## src/rtl/rob_status_table.sv

```systemverilog
// rob_status_table: circular reorder-buffer status table with N-wide alloc,
// complete and in-order retire lanes, plus mispredict flush on retirement.
// Ports:
//   clock, reset (async active-low)
//   alloc_cnt -> alloc_idx[N], free_slots         (dispatch side)
//   cmp_valid/idx/mispred/taken/target [N]        (complete side)
//   ret_valid/idx/taken/target [N], flush(+target) (retire side)
module rob_status_table #(
  parameter  int N      = 2,
  parameter  int ROB_SZ = 32,
  localparam int IDX_W  = $clog2(ROB_SZ),
  localparam int AC_W   = $clog2(N + 1),
  localparam int CNT_W  = $clog2(ROB_SZ + 1)
) (
  input  logic                        clock,
  input  logic                        reset,
  input  logic [AC_W-1:0]             alloc_cnt,
  output logic [N-1:0][IDX_W-1:0]     alloc_idx,
  output logic [CNT_W-1:0]            free_slots,
  input  logic [N-1:0]                cmp_valid,
  input  logic [N-1:0][IDX_W-1:0]     cmp_idx,
  input  logic [N-1:0]                cmp_mispred,
  input  logic [N-1:0]                cmp_taken,
  input  logic [N-1:0][31:0]          cmp_target,
  output logic [N-1:0]                ret_valid,
  output logic [N-1:0][IDX_W-1:0]     ret_idx,
  output logic [N-1:0]                ret_taken,
  output logic [N-1:0][31:0]          ret_target,
  output logic                        flush,
  output logic [31:0]                 flush_target
);

  logic [IDX_W-1:0]         head_q, head_d;
  logic [IDX_W-1:0]         tail_q, tail_d;
  logic [CNT_W-1:0]         count_q, count_d;
  logic [ROB_SZ-1:0]        alloc_q, alloc_d;
  logic [ROB_SZ-1:0]        cmp_q, cmp_d;
  logic [ROB_SZ-1:0]        misp_q, misp_d;
  logic [ROB_SZ-1:0]        taken_q, taken_d;
  logic [ROB_SZ-1:0][31:0]  tgt_q, tgt_d;

  logic [CNT_W-1:0]         ret_cnt;
  logic [IDX_W-1:0]         ridx;
  logic                     stop;
  logic [IDX_W-1:0]         widx;

  always_comb begin
    for (int i = 0; i < N; i++) begin
      alloc_idx[i] = tail_q + IDX_W'(i);
    end
  end

  assign free_slots = CNT_W'(ROB_SZ) - count_q;

  // Retire prefix: stops at the first not-ready entry, and right after
  // a retiring mispredicted entry (younger entries are on the wrong path).
  always_comb begin
    ret_valid    = '0;
    ret_idx      = '0;
    ret_taken    = '0;
    ret_target   = '0;
    flush        = 1'b0;
    flush_target = '0;
    ret_cnt      = '0;
    stop         = 1'b0;
    ridx         = '0;
    for (int i = 0; i < N; i++) begin
      ridx = head_q + IDX_W'(i);
      if (!stop && alloc_q[ridx] && cmp_q[ridx]) begin
        ret_valid[i]  = 1'b1;
        ret_idx[i]    = ridx;
        ret_taken[i]  = taken_q[ridx];
        ret_target[i] = tgt_q[ridx];
        ret_cnt       = ret_cnt + CNT_W'(1);
        if (misp_q[ridx]) begin
          flush        = 1'b1;
          flush_target = tgt_q[ridx];
          stop         = 1'b1;
        end
      end else begin
        stop = 1'b1;
      end
    end
  end

  always_comb begin
    head_d  = head_q;
    tail_d  = tail_q;
    count_d = count_q;
    alloc_d = alloc_q;
    cmp_d   = cmp_q;
    misp_d  = misp_q;
    taken_d = taken_q;
    tgt_d   = tgt_q;
    widx    = '0;
    if (flush) begin
      head_d  = '0;
      tail_d  = '0;
      count_d = '0;
      alloc_d = '0;
    end else begin
      // Later lanes overwrite earlier ones on an index collision.
      for (int i = 0; i < N; i++) begin
        widx = cmp_idx[i];
        if (cmp_valid[i] && alloc_q[widx]) begin
          cmp_d[widx]   = 1'b1;
          misp_d[widx]  = cmp_mispred[i];
          taken_d[widx] = cmp_taken[i];
          tgt_d[widx]   = cmp_target[i];
        end
      end
      for (int i = 0; i < N; i++) begin
        if (ret_valid[i]) begin
          alloc_d[ret_idx[i]] = 1'b0;
        end
      end
      for (int i = 0; i < N; i++) begin
        if (AC_W'(i) < alloc_cnt) begin
          widx          = alloc_idx[i];
          alloc_d[widx] = 1'b1;
          cmp_d[widx]   = 1'b0;
          misp_d[widx]  = 1'b0;
        end
      end
      head_d  = head_q + IDX_W'(ret_cnt);
      tail_d  = tail_q + IDX_W'(alloc_cnt);
      count_d = count_q + CNT_W'(alloc_cnt) - ret_cnt;
    end
  end

  always_ff @(posedge clock or negedge reset) begin
    if (!reset) begin
      head_q  <= '0;
      tail_q  <= '0;
      count_q <= '0;
      alloc_q <= '0;
      cmp_q   <= '0;
      misp_q  <= '0;
      taken_q <= '0;
      tgt_q   <= '0;
    end else begin
      head_q  <= head_d;
      tail_q  <= tail_d;
      count_q <= count_d;
      alloc_q <= alloc_d;
      cmp_q   <= cmp_d;
      misp_q  <= misp_d;
      taken_q <= taken_d;
      tgt_q   <= tgt_d;
    end
  end

  a_alloc_cnt: assert property (
    @(posedge clock) disable iff (!reset)
    (int'(alloc_cnt) <= N) && (int'(alloc_cnt) <= int'(free_slots))
  );

endmodule

```

## config.mk

```make
export PLATFORM = ihp-sg13g2
export DESIGN_NAME = rob_status_table
export DESIGN_NICKNAME = d
export VERILOG_FILES = /design/src/rtl/rob_status_table.sv
export SDC_FILE = /design/constraint.sdc
export NUM_CORES = 2
export LEC_CHECK = 0
export ABC_AREA = 1
export BUFFER_PORTS_ARGS = -buffer_cell sg13g2_buf_2
export CAP_MARGIN = 10
export CORE_MARGIN = 17
export CORE_UTILIZATION = 50
export CTS_BUF_LIST = sg13g2_buf_16
export CTS_CLUSTER_SIZE = 4
export DETAILED_ROUTE_END_ITERATION = 10
export PLACE_DENSITY = 0.68
export RECOVER_POWER = 25
export SLEW_MARGIN = 5
export SYNTH_ARGS = -nofsm -noshare
export SYNTH_HDL_FRONTEND = slang
export SYNTH_SLANG_ARGS = --single-unit
```

## constraint.sdc

```tcl
create_clock -name clock -period 3.3 [get_ports clock]
set_clock_uncertainty 0.15 [all_clocks]
set_input_delay 0.165 -clock clock [delete_from_list [all_inputs] [get_ports clock]]
set_output_delay 0.165 -clock clock [all_outputs]
set_load 0.05 [all_outputs]
```

==> results.py <==
metrics = {
    "layout": {
        "fin_util_pct": 60.6,
        "drive_above_1_share_pct": 11.9,
        "n_fill_cell": 13535,
        "mostFrequentLayoutCells": "1,654 x a22oi_1, 1,390 x buf_1, 1,268 x nand2_1",
        "final_nets": 10645,
        "area_growth_pct": 19.8,
        "final_common_cell": "a22oi_1",
        "fin_area_mm2": 0.159,
        "layout.cells.non_filler": 10592,
    },
    "drt": {
        "drt_iter0_markers": 9985,
        "wl_metal3_mm": 216,
        "vias": 85536,
        "wl_per_cell_um": 45.4,
        "top_layer_used": "Metal5",
        "metal2_length_mm": 186,
        "drt_wl_total_mm": 480,
        "ant_nets": 0,
        "first_pass_iters": 5,
        "drc_errors": 0,
        "metal4_wirelength_mm": 69.8,
        "avgViaCountPerCell": 8.08,
    },
    "worst_setup_path": {
        "rrSetupSlack_ns": -0.001,
        "cp-start-kind": "flip-flop",
        "rr_endpoint": "tgt_q[321]$_DFFE_PN0N_",
        "end_kind": "flip-flop",
        "cp_slowest_stage_delay_ns": 0.73,
        "critical_path_buf_inv_count": 3,
        "rr_worst_depth": 13,
        "crit_type": "reg2reg",
        "reg2reg_from": "alloc_q[4]$_DFF_PN0_",
        "path_cells": "a22oi_1 > a21oi_1 > nor4_1 > nand4_1 > nand2_1 > inv_1 > nand2_1 > nor2_1 > nor2b_1 > buf_2 > a22oi_1 > dlygate4sd3_1 > o21ai_1",
        "critical_path.top_delay_family": "simple AND/OR/NAND/NOR gates",
        "cp.required_ns": 3.46,
        "cp_slowest_cell": "nor2b_1",
        "worst-path-max-fanout": 8,
        "arrival_ns": 3.46,
    },
    "synth": {
        "syn_area_mm2": 0.133,
        "synth_seq_cells": 1168,
        "synth_compound_area_share_pct": 26.6,
        "syn_nets": 9223,
        "synthMuxAreaShare_pct": 2.95,
        "yosysUniqueCellTypes": 32,
        "syn_area_per_cell_um2": 14.6,
        "yosys.area_share.simple_pct": 16.3,
        "synth_comb_area_leader": "compound AO/OA/AOI/OAI gates",
        "synthXorXnorAreaFrac_pct": 0.142,
        "synth_warnings": 1,
        "yosysSeqAreaShare_pct": 43.0,
        "synthCells": 9139,
    },
    "min_path": {
        "min_from": "tgt_q[36]$_DFFE_PN0N_",
        "hold_path_class": "reg2reg",
        "whs_path_depth": 2,
        "holdPathEnd": "tgt_q[36]$_DFFE_PN0N_",
    },
    "timing": {
        "hold_viol_final": 0,
        "rsz0062_at_grt": "true",
        "min_period_ns": 3.30,
        "fmax_mhz": 303,
        "post-route-period-util_pct": 100,
        "drv_fanout": 1,
        "worst_pin_slew_ns": 0.915,
        "setup_tns_ns": -0.00147,
        "setup_ws_ns": -0.00147,
        "slew_violations": 0,
        "finalSetupViolCount": 1,
        "relSlewSlack_pct": 63.5,
    },
    "place": {
        "io_buffers": 210,
        "gp_congestion": 0.641,
        "dp.cells": 10065,
        "hpwl_mm": 366,
        "dpl-instance-area_mm2": 0.138,
    },
    "die": {
        "fp.dieW_um": 550,
        "start_util_pct": 50.6,
        "ios": 211,
        "dieArea_mm2": 0.302,
        "taps": 0,
        "die_height_um": 550,
        "core_area_mm2": 0.263,
        "rows": 135,
    },
    "outcome": {
        "violations": "max-fanout violations, negative setup slack",
        "status": "complete, but fails checks",
    },
    "global_route": {
        "track_usage_pct": 19.6,
        "grt_antenna_before_repair": 12,
        "grt_pass1_wl_mm": 671,
        "grt_overflow_total": 0,
        "grt_max_degree": 17,
        "grt_pass1_vias": 78076,
    },
    "pwr": {
        "power_density_mw_per_mm2": 427,
        "cellLeakagePower_nw": 7630,
        "vdd_drop_max_uv": 15700,
    },
    "clock_network": {
        "cts_tree": "built",
        "root_buffer": "buf_16",
        "numCtsBuffers": 373,
        "cts.reportedPaths.clkPinSlew_ns": 0.02,
        "cts_num_sinks": 1168,
        "cts_buffer_depth": 4,
        "clk_latency_ns": 0.45,
        "htreeDepth": 6,
    },
    "job": {
        "maxCapViolations": 0,
    },
}
-- metrics by stage --
stage	setup WS [ns]	power [mW]	hold slack [ns]
after global placement	-0.187	41.5	0.138
final	-0.00147	68.0	0.150
after floorplan	0.668	34.5	0.112
after CTS	0.00151	66.4	0.0115
after detailed placement	-0.197	41.9	0.141
after global routing	-0.0188	69.6	0.0658
-- worst max path at each step --
stage | start | endpoint | slack, ns | cells after the start
after CTS | head_q[1]$_DFF_PN0_ | flush_target[2] | 0.002 | 19
after global placement | cmp_idx[6] | tgt_q[86]$_DFFE_PN0N_ | -0.19 | 17
final | alloc_q[4]$_DFF_PN0_ | tgt_q[321]$_DFFE_PN0N_ | -0.001 | 13
after detailed placement | cmp_idx[6] | tgt_q[95]$_DFFE_PN0N_ | -0.20 | 17
after floorplan | head_q[1]$_DFF_PN0_ | flush_target[18] | 0.67 | 21
after global routing | head_q[0]$_DFF_PN0_ | flush_target[27] | -0.02 | 17
-- timing repair --
action | in CTS | in global routing
hold buffers | 86 | 0
pin swaps | 22 | 17
setup buffers | 21 | 15
gates cloned | 0 | 0
hold endpoints to repair | 673 | 0
gates resized for setup | 233 | 195
endpoints found under the setup margin | 99 | 116
-- metal layers --
metal   track usage (%)  vias to the layer above
Metal5            0.706                        -
Metal4             4.84                      536
Metal3             32.2                     7663
Metal2             41.8                    40540
Metal1                -                    36797
-- power breakdown --
part / internal (mW) / switching, mW
clock network: 17.6 / 6.57
logic: 6.12 / 13.1
registers: 22.9 / 1.78
total: 46.6 / 21.4
-- logic make-up (layout without fill, tap and decap cells) --
| kind of cell | count (synthesis) | count (layout) |
|---|---|---|
| AND/OR/NAND/NOR | 2723 | 2723 |
| flip-flops | 1168 | 1168 |
| multiplexers | 216 | 216 |
| other | 0 | 5 |
| AO/OA/AOI/OAI | 3464 | 3464 |
| XOR/XNOR | 13 | 13 |
| buffers and inverters | 1555 | 3003 |
-- state kept, by name, indices dropped and copies added (netlist names) --
name,count
head_q,5
count_q,6
cmp_q,32
tgt_q,1024
taken_q,32
tail_q,5
misp_q,32
alloc_q,32
-- layout make-up --
type / instances / area [um2] / area share, %
repair buffers: 2268 / 20700 / 13.0
clock buffers: 401 / 18200 / 11.4
flip-flops and latches: 1168 / 57200 / 35.9
multi-input cells: 6416 / 61400 / 38.5
diodes: 5 / 27.2 / 0.0171
inverters: 334 / 1880 / 1.18
-- worst register-to-register path: stages, from the launching register on --
cell           delay [ns]
dfrbpq_1             0.23
a22oi_1              0.11
a21oi_1              0.09
nor4_1               0.19
nand4_1              0.13
nand2_1              0.09
inv_1                0.07
nand2_1              0.30
nor2_1               0.23
nor2b_1              0.73
buf_2                0.28
a22oi_1              0.06
dlygate4sd3_1        0.40
o21ai_1              0.10
-- cells in the mapped netlist, drive strengths merged --
library cell	instances	area share, %
a22oi	1654	13
nand2	1292	7.1
buf	1221	9.5
dfrbpq	1168	43
o21ai	1018	6.9
nand3	654	4.5
a21oi	573	3.9
nor2	486	2.7
inv	334	1.4
mux2	216	2.9
a221oi	140	1.5
nand2b	105	0.72
a21o	79	0.75
nand4	68	0.56
nor3	59	0.40
nor2b	32	0.23
and2	12	0.082
and3	12	0.11
xnor2	8	0.087
xor2	5	0.055
nor4	3	0.025
Power figures use the tool's default switching activity.
